## src/rtl/mmio_pkg.sv

```systemverilog
// Shared types for the MMIO bus arbiter: FSM states, master ids and limits.
package mmio_pkg;

    typedef enum logic [1:0] {
        IDLE   = 2'd0,
        ACCESS = 2'd1,
        WAIT   = 2'd2,
        DONE   = 2'd3
    } arb_state_t;

    typedef enum logic {
        M0 = 1'b0,
        M1 = 1'b1
    } master_t;

    localparam int RD_LAT_MAX = 7;
    localparam int CNT_W      = 3;

    function automatic master_t other_master(input master_t m);
        return (m == M0) ? M1 : M0;
    endfunction

    function automatic logic [1:0] master_onehot(input master_t m);
        return (m == M1) ? 2'b10 : 2'b01;
    endfunction

endpackage

```

## src/rtl/rr_arbiter2.sv

```systemverilog
// Two-way round-robin pick: a lone request wins, a tie goes to the master
// that did not own the bus last.
module rr_arbiter2
    import mmio_pkg::*;
(
    input  logic [1:0] req_i,
    input  master_t    last_i,
    output logic [1:0] gnt_o,
    output master_t    idx_o
);

    always_comb begin
        idx_o = M0;
        case (req_i)
            2'b01:   idx_o = M0;
            2'b10:   idx_o = M1;
            2'b11:   idx_o = other_master(last_i);
            default: idx_o = M0;
        endcase
        gnt_o = (req_i != 2'b00) ? master_onehot(idx_o) : 2'b00;
    end

endmodule

```

## src/rtl/mmio_bus_arbiter.sv

```systemverilog
// Shares the MMIO device bus between the CPU port (M0) and the loader/DMA
// port (M1); one transaction in flight, fixed device read latency.
module mmio_bus_arbiter
    import mmio_pkg::*;
#(
    parameter int RD_LAT = 1,
    parameter int AW     = 32,
    parameter int DW     = 32
) (
    input  logic          clk,
    input  logic          rst_n,

    input  logic          m0_req_i,
    input  logic          m0_we_i,
    input  logic [AW-1:0] m0_addr_i,
    input  logic [DW-1:0] m0_wdata_i,
    input  logic [3:0]    m0_wmask_i,
    output logic          m0_gnt_o,
    output logic          m0_done_o,
    output logic [DW-1:0] m0_rdata_o,
    output logic          m0_err_o,

    input  logic          m1_req_i,
    input  logic          m1_we_i,
    input  logic [AW-1:0] m1_addr_i,
    input  logic [DW-1:0] m1_wdata_i,
    input  logic [3:0]    m1_wmask_i,
    output logic          m1_gnt_o,
    output logic          m1_done_o,
    output logic [DW-1:0] m1_rdata_o,
    output logic          m1_err_o,

    output logic          bus_valid_o,
    output logic          bus_we_o,
    output logic [AW-1:0] bus_addr_o,
    output logic [DW-1:0] bus_wdata_o,
    output logic [3:0]    bus_wmask_o,
    input  logic [DW-1:0] bus_rdata_i,
    input  logic          bus_hit_i
);

    localparam logic [CNT_W-1:0] CNT_INIT = CNT_W'(RD_LAT - 1);

    arb_state_t      state_q;
    master_t         owner_q, last_q;
    logic            we_q, err_q;
    logic [AW-1:0]   addr_q;
    logic [DW-1:0]   wdata_q, rdata_q;
    logic [3:0]      wmask_q;
    logic [CNT_W-1:0] cnt_q;
    logic            bus_valid_q, bus_we_q;
    logic [1:0]      done_q;

    logic [1:0]      arb_gnt;
    master_t         arb_idx;
    logic            sel_we_d;
    logic [AW-1:0]   sel_addr_d;
    logic [DW-1:0]   sel_wdata_d;
    logic [3:0]      sel_wmask_d;

    rr_arbiter2 u_rr (
        .req_i  ({m1_req_i, m0_req_i}),
        .last_i (last_q),
        .gnt_o  (arb_gnt),
        .idx_o  (arb_idx)
    );

    always_comb begin
        sel_we_d    = m0_we_i;
        sel_addr_d  = m0_addr_i;
        sel_wdata_d = m0_wdata_i;
        sel_wmask_d = m0_wmask_i;
        if (arb_idx == M1) begin
            sel_we_d    = m1_we_i;
            sel_addr_d  = m1_addr_i;
            sel_wdata_d = m1_wdata_i;
            sel_wmask_d = m1_wmask_i;
        end
    end

    // The grant is the only combinational path from a requester; it is
    // only meaningful while IDLE, where requests are sampled.
    assign m0_gnt_o = (state_q == IDLE) & arb_gnt[0];
    assign m1_gnt_o = (state_q == IDLE) & arb_gnt[1];

    always_ff @(posedge clk or negedge rst_n) begin
        if (!rst_n) begin
            state_q     <= IDLE;
            owner_q     <= M0;
            last_q      <= M1;
            we_q        <= 1'b0;
            err_q       <= 1'b0;
            addr_q      <= '0;
            wdata_q     <= '0;
            wmask_q     <= '0;
            rdata_q     <= '0;
            cnt_q       <= '0;
            bus_valid_q <= 1'b0;
            bus_we_q    <= 1'b0;
            done_q      <= 2'b00;
        end else begin
            bus_valid_q <= 1'b0;
            bus_we_q    <= 1'b0;
            done_q      <= 2'b00;
            case (state_q)
                IDLE: begin
                    if (arb_gnt != 2'b00) begin
                        owner_q     <= arb_idx;
                        last_q      <= arb_idx;
                        we_q        <= sel_we_d;
                        addr_q      <= sel_addr_d;
                        wdata_q     <= sel_wdata_d;
                        wmask_q     <= sel_wmask_d;
                        err_q       <= 1'b0;
                        rdata_q     <= '0;
                        bus_valid_q <= 1'b1;
                        bus_we_q    <= sel_we_d;
                        state_q     <= ACCESS;
                    end
                end
                ACCESS: begin
                    err_q <= ~bus_hit_i;
                    if (we_q) begin
                        done_q  <= master_onehot(owner_q);
                        state_q <= DONE;
                    end else begin
                        cnt_q   <= CNT_INIT;
                        state_q <= WAIT;
                    end
                end
                WAIT: begin
                    if (cnt_q == '0) begin
                        // Unmapped reads must not leak whatever the decoder mux shows.
                        rdata_q <= err_q ? '0 : bus_rdata_i;
                        done_q  <= master_onehot(owner_q);
                        state_q <= DONE;
                    end else begin
                        cnt_q <= cnt_q - 1'b1;
                    end
                end
                DONE: begin
                    state_q <= IDLE;
                end
                default: state_q <= IDLE;
            endcase
        end
    end

    assign bus_valid_o = bus_valid_q;
    assign bus_we_o    = bus_we_q;
    assign bus_addr_o  = addr_q;
    assign bus_wdata_o = wdata_q;
    assign bus_wmask_o = wmask_q;

    assign m0_done_o  = done_q[0];
    assign m1_done_o  = done_q[1];
    assign m0_err_o   = done_q[0] & err_q;
    assign m1_err_o   = done_q[1] & err_q;
    assign m0_rdata_o = done_q[0] ? rdata_q : '0;
    assign m1_rdata_o = done_q[1] ? rdata_q : '0;

endmodule

```

## config.mk

```make
export PLATFORM = asap7
export DESIGN_NAME = mmio_bus_arbiter
export DESIGN_NICKNAME = d
export VERILOG_FILES = /design/src/rtl/mmio_pkg.sv /design/src/rtl/rr_arbiter2.sv /design/src/rtl/mmio_bus_arbiter.sv
export SDC_FILE = /design/constraint.sdc
export NUM_CORES = 1
export LEC_CHECK = 0
export ABC_AREA = 1
export BUFFER_PORTS_ARGS = -buffer_cell BUFx2_ASAP7_75t_R
export CAP_MARGIN = 20
export CORE_MARGIN = 1.5
export CORE_UTILIZATION = 55
export CORNER = WC
export DETAILED_ROUTE_END_ITERATION = 6
export PLACE_DENSITY = 0.83
export SYNTH_ARGS = -nofsm -noshare
export SYNTH_HDL_FRONTEND = slang
export SYNTH_SLANG_ARGS = --single-unit
export TNS_END_PERCENT = 20
```

## constraint.sdc

```tcl
# times in ps, capacitances in fF
create_clock -name clk -period 1100 [get_ports clk]
set_input_delay 220 -clock clk [delete_from_list [all_inputs] [get_ports clk]]
set_output_delay 220 -clock clk [all_outputs]
set_load 1 [all_outputs]
```

==> results.tsv, run 1 <==
stage	metric	value	unit
status	status	finished clean	
cts	path_clk_slew	21	ps
global_routing	grt_pass1_wl	4030	um
yosys	ys_seq_area_share	39.4	%
cts	cts_setup_buffers	0	
worst_setup_path	worstPathArrival	582	ps
cts	cts_max_path_buffers	2	
hold_path	min_from	owner_q$_DFFE_PN0P_	
worst_setup_path	r2r_cells	8	
global_routing	grt.total_usage	10.9	%
yosys	synth_ff_type	DFFASRHQNx1	
power	powerDensity	4340	nW/um^2
global_routing	grt_pass1_vias	7834	
yosys	synth-compound-area-share	21.5	%
sta	skew	7.26	ps
yosys	ys_ff_latch	113	
detailed_routing	ant_nets	0	
layout	nFillCells	1085	
cts	hold_buffers	0	
sta	setup_viol	0	
sta	relSlewSlack	7.90	%
layout	area_delta_synth_final	28.9	%
detailed_routing	m2Wirelength	837	um
worst_setup_path	r2r_slack	387	ps
hold_path	holdPathEnd	done_q[0]$_DFF_PN0_	
detailed_routing	route.m4.wl	367	um
yosys	syn_avg_cell_area	0.133	um^2
detailed_routing	drt_iter0_drc	137	
cts	postCtsResizedCells	0	
hold_path	hold_path_depth	1	
sta	layout_setup_ws	298	ps
floorplanning	die_h	17.1	um
detailed_routing	post_drt_wl_per_cell	1.96	um
yosys	yosysTopAreaCellShare	39.4	%
placement	hpwl	2030	um
detailed_routing	viasPerCell	6.26	
detailed_routing	drt-pass1-iter-count	4	
detailed_routing	wl_m3	1140	um
worst_setup_path	setup.worst_path.end_class	output pin	
layout	multi_input_area	54.2	um^2
worst_setup_path	r2r-start	state_q[0]$_DFFE_PN0P_	
yosys	yosys-top-cells-area	DFFASRHQNx1, OAI21x1, NOR2x1	
yosys	ys_warn_count	1	
layout	regArea	42.8	um^2
placement	place_inst	1297	
cts	clkLatencyLatePin	121	ps
flow_run	max_cap_viol_count	0	
layout	nets	1389	
cts	clock-sinks	113	
yosys	synthArstFlopShare	100	%
yosys	yosys.area_share.simple	28.4	%
detailed_routing	totalWireLength	2610	um
worst_setup_path	worst-setup-path-type	input port to output pin	
layout	final_cells	1329	
yosys	netlist_instances	815	
floorplanning	die_w	17.1	um
floorplanning	ioPinCount	315	
yosys	yosysMostFrequentCell	OAI21x1	
sta	hold_viol	0	
placement	dpl_worst_slack	254	ps
floorplanning	rows	51	
sta	min_period_over_period	72.9	%
yosys	synth_xor_area_share	0	%
sta	fin_crit	802	ps
cts	cts_buffers	17	
global_routing	overflow	0	
worst_setup_path	reg2reg_to	rdata_q[31]$_DFFE_PN0P_	
worst_setup_path	required	880	ps
cts	cts_tree	built	
yosys	synthTopCellsByCount	OAI21x1, INVx1, NOR2x1, DFFASRHQNx1, NAND2x1	
placement	port_buffers	314	
detailed_routing	vias	8321	
yosys	syn_area	109	um^2
floorplanning	core_area	193	um^2
cts	h-tree-depth	4	
yosys	synth_comb_area_leader	simple AND/OR/NAND/NOR gates	
power	p_leak	1410	nW
sta	fmax	1250	MHz
worst_setup_path	worst_setup_path_start_kind	input port	
sta	tightest_slew	295	ps
yosys	ys_types	26	
placement	place.gp.congestion	0.568	
power	vdd_drop_max	1800	uV
layout	drive_above_1_share	35.1	%
floorplanning	start_util	56.2	%
sta	finalSetupTns	0	ps
yosys	post-synth-top-area-cell	DFFASRHQNx1	
sta	hold_slack	96.3	ps
worst_setup_path	crit_fanout	22	
detailed_routing	route.detailed.drc	0	
yosys	synthAdderAreaFrac	0	%
global_routing	grt_max_degree	93	
floorplanning	die-area	291	um^2
hold_path	hp-class	flip-flop to flip-flop	
sta	rsz0062_at_grt	no	
layout	antenna_cells	0	
cts	cts.root.buffer_cell	BUFx4	
sta	drv_slew	0	
## final cells by class
type | count | share of cell area, %
multi-input cells | 506 | 38.7
flip-flops and latches | 113 | 30.6
repair buffers | 324 | 17.0
inverters | 139 | 4.49
tie cells | 113 | 3.53
clock buffers | 20 | 2.82
well taps | 102 | 2.13
clock inverters | 12 | 0.698
## worst max path at each step
stage / endpoint / slack (ps) / startpoint / cells past startpoint
after global placement: rdata_q[31]$_DFFE_PN0P_ / 258 / m1_req_i / 7
after global routing: m0_gnt_o / 279 / m1_req_i / 6
after floorplan: m0_gnt_o / 456 / m1_req_i / 7
final: m0_gnt_o / 298 / m1_req_i / 6
after CTS: m0_gnt_o / 299 / m1_req_i / 6
after detailed placement: rdata_q[31]$_DFFE_PN0P_ / 254 / m1_req_i / 7
## power breakdown
part	internal, mW	switching (mW)
logic	0.116	0.199
registers	0.157	0.0290
clock network	0.0622	0.0422
total	0.335	0.270
## registers in the layout (all words and copies together) (netlist names), 2 cells and up
| name | count |
|---|---|
| bus_addr_o | 32 |
| bus_wdata_o | 32 |
| rdata_q | 32 |
| bus_wmask_o | 4 |
| cnt_q | 3 |
| done_q | 2 |
| state_q | 2 |
## cell families after synthesis
| kind of cell | Yosys count |
|---|---|
| buffers and inverters | 195 |
| AND/OR/NAND/NOR | 306 |
| other | 1 |
| flip-flops | 113 |
| AO/OA/AOI/OAI | 200 |
## cell usage in the layout (no fill, tap or decap), drive strengths merged
cell       instances
AOI21             40
AND3              33
AO21               3
BUF              344
OR3                1
NOR2             125
TIEHI            113
OAI21            155
NAND3              2
AO22               1
INV              151
AND2               4
DFFASRHQN        113
NAND2            141
AOI211             1
## through the flow
stage                     instance area, um^2  utilization (%)  power [mW]
final                                     140             72.4       0.607
after global routing                      140             72.4       0.634
after CTS                                 140             72.4       0.611
after detailed placement                  135             69.8       0.506
after global placement                    135             69.8       0.502
after floorplan                           114                -       0.443
## layer usage
metal | vias up | global-route usage, % | part of all wire, %
M7 | - | 0 | 0
M2 | 4299 | 22.3 | 32
M3 | 617 | 19.7 | 44
M6 | 0 | 0 | 0
M5 | 2 | 6.00 | 9.8
M1 | 3182 | - | -
M4 | 221 | 6.32 | 14
## critical path: stages
cell and delay [ps]:
BUFx2 106, NOR2x2 58, NOR2x2 107, NAND2x1 31
INVx1 19, BUFx2 30
(Power assumes the default switching activity.)
==> run 2: changes to the inputs <==
- ABC_AREA: 1 -> 0
- CORE_UTILIZATION: 55 -> 44
- PLACE_DENSITY: 0.83 -> 0.74
- clock period: 1100 -> 650 ps (I/O delays scaled with it)
==> results.tsv, run 2 <==
stage	metric	value	unit	change
sta	min_period_over_period	91.4	%	
worst_setup_path	worstPathArrival	464	ps	was 582 ps
cts	clock-sinks	113		unchanged
floorplanning	die-area	297	um^2	was 291 um^2
worst_setup_path	required	520	ps	was 880 ps
yosys	synth_ff_type	DFFASRHQNx1		unchanged
cts	postCtsResizedCells	0		unchanged
floorplanning	ioPinCount	315		unchanged
global_routing	grt_pass1_vias	6954		was 7834
yosys	syn_avg_cell_area	0.142	um^2	was 0.133 um^2
power	combPwrFrac	44.9	%	was 52.1%
hold_path	hold_path_depth	2		was 1
power	switching_share	35.1	%	was 44.5%
detailed_routing	drt_iter0_drc	246		was 137
power	powerDensity	7380	nW/um^2	was 4340 nW/um^2
global_routing	grt.total_usage	9.86	%	was 10.9%
cts	cts_max_path_buffers	2		unchanged
power	p_leak	1270	nW	was 1410 nW
cts	h-tree-depth	4		unchanged
layout	final_util	61.0	%	was 72.4%
layout	layout_commonest_cell	BUFx2		unchanged
global_routing	overflow	0		unchanged
power	switchingPower	315	uW	was 270 uW
yosys	ys_warn_count	1		unchanged
detailed_routing	ant_nets	0		unchanged
yosys	synthTopCellsByCount	DFFASRHQNx1, NOR2x1, AO21x1, INVx1		was OAI21x1, INVx1, NOR2x1, DFFASRHQNx1, NAND2x1
yosys	ys_seq_area_share	48.1	%	was 39.4%
sta	tightest_slew	263	ps	was 295 ps
sta	relSlewSlack	17.9	%	was 7.90%
yosys	synthArstFlopShare	100	%	unchanged
detailed_routing	route.m4.wl	431	um	was 367 um
worst_setup_path	r2r_cells	6		was 8
floorplanning	core_area	199	um^2	was 193 um^2
layout	area_delta_synth_final	36.7	%	was 28.9%
cts	cts_buffers	17		unchanged
layout	final_cells	1150		was 1329
yosys	syn_area	89.0	um^2	was 109 um^2
power	vdd_drop_max	2530	uV	was 1800 uV
detailed_routing	drt-pass1-iter-count	4		unchanged
yosys	netlist_instances	629		was 815
hold_path	holdPathEnd	err_q$_DFFE_PN0P_		was done_q[0]$_DFF_PN0_
power	p_int	582	uW	was 335 uW
placement	port_buffers	314		unchanged
status	status	finished clean		unchanged
floorplanning	start_util	44.6	%	was 56.2%
detailed_routing	post_drt_wl_per_cell	2.14	um	was 1.96 um
layout	fin_area	122	um^2	was 140 um^2
detailed_routing	vias	7355		was 8321
layout	nets	1208		was 1389
worst_setup_path	crit_fanout	37		was 22
sta	rsz0062_at_grt	no		unchanged
sta	fmax	1680	MHz	
hold_path	hp-class	input port to flip-flop		was flip-flop to flip-flop
hold_path	min_from	bus_hit_i		was owner_q$_DFFE_PN0P_
worst_setup_path	slowest_delay	130	ps	was 107 ps
detailed_routing	route.detailed.drc	0		unchanged
sta	finalSetupTns	0	ps	unchanged
cts	cts.root.buffer_cell	BUFx4		unchanged
yosys	yosysTopAreaCellShare	48.1	%	was 39.4%
yosys	post-synth-top-area-cell	DFFASRHQNx1		unchanged
placement	place_inst	1118		was 1297
global_routing	grt_pass1_wl	3750	um	was 4030 um
worst_setup_path	reg2reg_to	bus_wdata_o[2]$_DFFE_PN0P_		was rdata_q[31]$_DFFE_PN0P_
worst_setup_path	crit_slowest_cell	DFFASRHQNx1		was NOR2x2
sta	hold_viol	0		unchanged
detailed_routing	totalWireLength	2460	um	was 2610 um
detailed_routing	viasPerCell	6.40		was 6.26
placement	dpl_worst_slack	170	ps	was 254 ps
layout	mostFrequentLayoutCells	BUFx2, DFFASRHQNx1, TIEHIx1		was BUFx2, OAI21x1, INVx1
yosys	yosysMostFrequentCell	DFFASRHQNx1		was OAI21x1
sta	drv_slew	0		unchanged
floorplanning	die_h	17.2	um	was 17.1 um
power	seq_power_share	34.1	%	was 30.6%
sta	layout_setup_ws	55.8	ps	was 298 ps
layout	drive_above_1_share	44.8	%	was 35.1%
yosys	ys_ff_latch	113		unchanged
sta	setup_viol	0		unchanged
global_routing	grt_max_degree	79		was 93
worst_setup_path	worst_setup_path_start_kind	flip-flop		was input port
cts	cts_tree	built		unchanged
sta	fin_crit	594	ps	
worst_setup_path	r2r_slack	166	ps	was 387 ps
yosys	yosys-top-cells-area	DFFASRHQNx1, NOR2x1, AO21x1		was DFFASRHQNx1, OAI21x1, NOR2x1
sta	skew	8.12	ps	was 7.26 ps
worst_setup_path	r2r-start	state_q[1]$_DFFE_PN0P_		was state_q[0]$_DFFE_PN0P_
worst_setup_path	worst-setup-path-type	flip-flop to output pin		was input port to output pin
layout	nFillCells	1153		was 1085
floorplanning	rows	52		was 51
cts	clkLatencyLatePin	122	ps	was 121 ps
cts	path_clk_slew	20	ps	was 21 ps
flow_run	max_cap_viol_count	0		unchanged
worst_setup_path	setup.worst_path.end_class	output pin		unchanged
power	clockPowerShare	21.0	%	was 17.2%
yosys	ys_types	25		was 26
cts	cts_setup_buffers	0		unchanged
cts	hold_buffers	0		unchanged
layout	antenna_cells	0		unchanged
floorplanning	die_w	17.2	um	was 17.1 um
placement	place_area	116	um^2	was 135 um^2
placement	place.gp.congestion	0.564		was 0.568
detailed_routing	wl_m3	984	um	was 1140 um
worst_setup_path	critical_path.cell_chain	AND2x4, OAI21x1, INVx5, AND2x2, BUFx2		was BUFx2, NOR2x2, NOR2x2, NAND2x1, INVx1, BUFx2
detailed_routing	m2Wirelength	849	um	was 837 um
placement	hpwl	1850	um	was 2030 um
run 2: changes by cell type in the layout (fill, tap and decap cells not counted), sizes merged, moves of 22 or more:
cell   delta
OAI21   -151
NAND2   -138
AO21     +85
INV      -65
AND2     +52
OA22     +49
AOI21    -40
NOR2     -27
AND3     +22
run 2: per-stage QoR:
| step | power (mW) | hold slack, ps |
|---|---|---|
| final | 0.898 | 20.1 |
| after global routing | 0.933 | 12.6 |
| after CTS | 0.903 | 17.4 |
| after detailed placement | 0.714 | 94.1 |
| after global placement | 0.712 | 95.9 |
| after floorplan | 0.613 | 87.2 |
run 2: cell type report:
type | instances | area [um^2] | share of cell area [%]
clock inverter | 6 | 0.481 | 0.395
multi-input combinational | 383 | 38.1 | 31.3
sequential | 113 | 42.8 | 35.2
tap | 104 | 3.03 | 2.49
timing repair buffer | 325 | 24.0 | 19.7
clock buffer | 26 | 4.78 | 3.93
tie | 113 | 4.94 | 4.06
inverter | 80 | 3.56 | 2.92
run 2: how the worst max path moves through the flow:
stage	slack [ps]	from	endpoint
CTS	57	state_q[1]$_DFFE_PN0P_	m0_gnt_o
floorplan	188	state_q[0]$_DFFE_PN0P_	m0_gnt_o
global route	37	state_q[1]$_DFFE_PN0P_	m0_gnt_o
global placement	172	m0_req_i	m1_gnt_o
finish	56	state_q[1]$_DFFE_PN0P_	m0_gnt_o
detailed placement	170	m0_req_i	m1_gnt_o
run 2: critical path, delay by kind of cell, from the launching register on:
family	cells	cell delay (ps)
DFF	1	130
and+or+nand+nor	2	102
buffers and inverters	2	77
AOI/OAI and AO/OA	1	21
run 2: power groups by stage:
| stage | Clock (mW) | Sequential (mW) | Combinational (mW) |
|---|---|---|---|
| 2_1_floorplan | 0 | 0.303 | 0.310 |
| 3_3_place_gp | 0 | 0.309 | 0.403 |
| 3_5_place_dp | 0 | 0.310 | 0.404 |
| 4_1_cts | 0.190 | 0.307 | 0.406 |
| 5_1_grt | 0.196 | 0.311 | 0.426 |
| 6_report | 0.188 | 0.307 | 0.403 |
run 2: cells by family after synthesis:
logic type,share of synthesized area (%)
AO/OA/AOI/OAI,21.3
flip-flops,48.1
XOR/XNOR,0.180
other,0.0491
AND/OR/NAND/NOR,21.3
buffers and inverters,9.07
run 2: routing by layer:
layer	up-vias	GRT usage, %	share of wire, %
M1	2778	-	-
M2	3796	20.2	34
M3	593	16.2	40
M4	188	8.06	18
M5	0	5.15	7.9
M6	0	0	0
M7	-	0	0
==> run 3: changes to the inputs <==
- CORE_ASPECT_RATIO: default -> 0.75
- CORE_UTILIZATION: 44 -> 49
- PLACE_DENSITY: 0.74 -> 0.78
- SLEW_MARGIN: default -> 20
- clock period: 650 -> 630 ps (I/O delays scaled with it)
==> results.tsv, run 3 (synthesis results as in run 2) <==
stage	metric	value	unit	change
worst_setup_path	slowest_delay	131	ps	was 130 ps
layout	nFillCells	954		was 1153
global_routing	grt_pass1_vias	7085		was 6954
sta	min_period_over_period	88.8	%	
cts	path_clk_slew	20	ps	about the same
cts	clkLatencyLatePin	120	ps	was 122 ps
sta	setup_viol	0		unchanged
cts	cts.root.buffer_cell	BUFx4		unchanged
cts	cts_buffers	17		unchanged
worst_setup_path	r2r-start	state_q[1]$_DFFE_PN0P_		unchanged
sta	fin_crit	560	ps	
hold_path	hp-class	input port to flip-flop		unchanged
worst_setup_path	setup.worst_path.end_class	output pin		unchanged
sta	layout_setup_ws	70.4	ps	was 55.8 ps
floorplanning	die_h	14.7	um	was 17.2 um
layout	layout_commonest_cell	BUFx2		unchanged
placement	port_buffers	314		unchanged
sta	rsz0062_at_grt	no		unchanged
cts	cts_max_path_buffers	2		unchanged
placement	place_area	116	um^2	about the same
cts	cts_setup_buffers	0		unchanged
layout	drive_above_1_share	45.2	%	was 44.8%
detailed_routing	totalWireLength	2450	um	was 2460 um
layout	area_delta_synth_final	37.3	%	was 36.7%
floorplanning	die-area	272	um^2	was 297 um^2
detailed_routing	drt_iter0_drc	185		was 246
cts	cts_tree	built		unchanged
floorplanning	rows	42		was 52
power	p_int	601	uW	was 582 uW
cts	hold_buffers	0		unchanged
layout	nets	1214		was 1208
worst_setup_path	worst_setup_path_start_kind	flip-flop		unchanged
floorplanning	core_area	176	um^2	was 199 um^2
layout	regArea	42.8	um^2	unchanged
layout	mostFrequentLayoutCells	BUFx2, DFFASRHQNx1, TIEHIx1		unchanged
power	switching_share	35.1	%	about the same
placement	hpwl	1860	um	was 1850 um
global_routing	overflow	0		unchanged
worst_setup_path	reg2reg_to	bus_wdata_o[24]$_DFFE_PN0P_		was bus_wdata_o[2]$_DFFE_PN0P_
power	clockPowerShare	20.4	%	was 21.0%
worst_setup_path	worstSetupEndpoint	m0_gnt_o		unchanged
sta	hold_viol	0		unchanged
worst_setup_path	worstPathArrival	434	ps	was 464 ps
power	vdd_drop_max	4360	uV	was 2530 uV
sta	fmax	1790	MHz	
detailed_routing	wl_m3	929	um	was 984 um
power	seq_power_share	34.1	%	about the same
floorplanning	start_util	50.5	%	was 44.6%
floorplanning	ioPinCount	315		unchanged
floorplanning	die_w	18.6	um	was 17.2 um
layout	multi_input_area	38.1	um^2	unchanged
power	p_leak	1300	nW	was 1270 nW
layout	fin_area	122	um^2	about the same
detailed_routing	m2Wirelength	833	um	was 849 um
cts	clock-sinks	113		unchanged
global_routing	grt_max_degree	77		was 79
sta	finalSetupTns	0	ps	unchanged
sta	relSlewSlack	29.5	%	was 17.9%
detailed_routing	post_drt_wl_per_cell	2.16	um	was 2.14 um
detailed_routing	viasPerCell	6.60		was 6.40
global_routing	grt_pass1_wl	3700	um	was 3750 um
worst_setup_path	critical_path.cell_chain	AND2x4, OAI21x1, INVx5, AND2x2, BUFx2		unchanged
detailed_routing	ant_nets	0		unchanged
sta	skew	6.62	ps	was 8.12 ps
power	powerDensity	7600	nW/um^2	was 7380 nW/um^2
worst_setup_path	crit_slowest_cell	DFFASRHQNx1		unchanged
power	switchingPower	326	uW	was 315 uW
detailed_routing	route.detailed.drc	0		unchanged
worst_setup_path	r2r_slack	144	ps	was 166 ps
power	combPwrFrac	45.5	%	was 44.9%
flow_run	max_cap_viol_count	0		unchanged
worst_setup_path	worst-setup-path-type	flip-flop to output pin		unchanged
sta	tightest_slew	226	ps	was 263 ps
detailed_routing	route.m4.wl	477	um	was 431 um
sta	drv_slew	0		unchanged
detailed_routing	drt-pass1-iter-count	4		unchanged
worst_setup_path	setup.worst_path.start	state_q[1]$_DFFE_PN0P_		unchanged
status	status	finished clean		unchanged
placement	place.gp.congestion	0.560		was 0.564
global_routing	grt.total_usage	10.7	%	was 9.86%
cts	h-tree-depth	4		unchanged
worst_setup_path	required	504	ps	was 520 ps
cts	postCtsResizedCells	0		unchanged
placement	dpl_worst_slack	164	ps	was 170 ps
worst_setup_path	r2r_cells	7		was 6
detailed_routing	vias	7500		was 7355
worst_setup_path	crit_fanout	22		was 37
layout	antenna_cells	0		unchanged
run 3: area by class of cell:
| class | count | area share [%] |
|---|---|---|
| clock buffers | 25 | 3.78 |
| repair buffers | 331 | 20.6 |
| clock inverters | 7 | 0.453 |
| flip-flops and latches | 113 | 35.0 |
| multi-input cells | 383 | 31.1 |
| well taps | 84 | 2.00 |
| inverters | 80 | 2.91 |
| tie cells | 113 | 4.04 |
run 3: worst max-delay path: cells and delay by family, from the launching register on:
family          cells  cell delay, ps
flops               1             131
buf+inv             2              67
compound gates      1              21
simple gates        2              93
run 3: stage by stage:
stage / cells / utilization [%] / hold slack, ps / total power [mW]
2_1_floorplan: 741 / - / 83.2 / 0.632
3_3_place_gp: 1099 / 65.7 / 93.9 / 0.735
3_5_place_dp: 1099 / 65.7 / 93.4 / 0.739
4_1_cts: 1131 / 68.6 / 12.1 / 0.929
5_1_grt: 1136 / 69.3 / 10.0 / 0.965
6_report: 1136 / 69.3 / 15.5 / 0.929
run 3: per-layer routing:
metal / GRT usage (%) / part of all wire (%) / up-vias
M7: 0 / 0 / -
M6: 0 / 0 / 0
M5: 5.73 / 8.5 / 2
M4: 8.52 / 19 / 169
M3: 16.2 / 38 / 694
M2: 23.3 / 34 / 3845
M1: - / - / 2790
run 3: power by group through the flow:
stage	combinational (mW)	sequential (mW)	clock, mW
after global placement	0.416	0.318	0
after global routing	0.446	0.321	0.198
after CTS	0.421	0.317	0.192
after detailed placement	0.419	0.320	0
final	0.422	0.317	0.190
after floorplan	0.320	0.312	0
run 3: worst min path at each step:
stage	from	endpoint	slack, ps	cells after the start
global route	bus_hit_i	err_q$_DFFE_PN0P_	10	2
CTS	bus_hit_i	err_q$_DFFE_PN0P_	12	2
finish	bus_hit_i	err_q$_DFFE_PN0P_	15	2
detailed placement	cnt_q[2]$_DFFE_PN0P_	cnt_q[1]$_DFFE_PN0P_	93	1
global placement	cnt_q[2]$_DFFE_PN0P_	cnt_q[1]$_DFFE_PN0P_	94	1
floorplan	rst_n	last_q$_DFFE_PN1P_	83	0
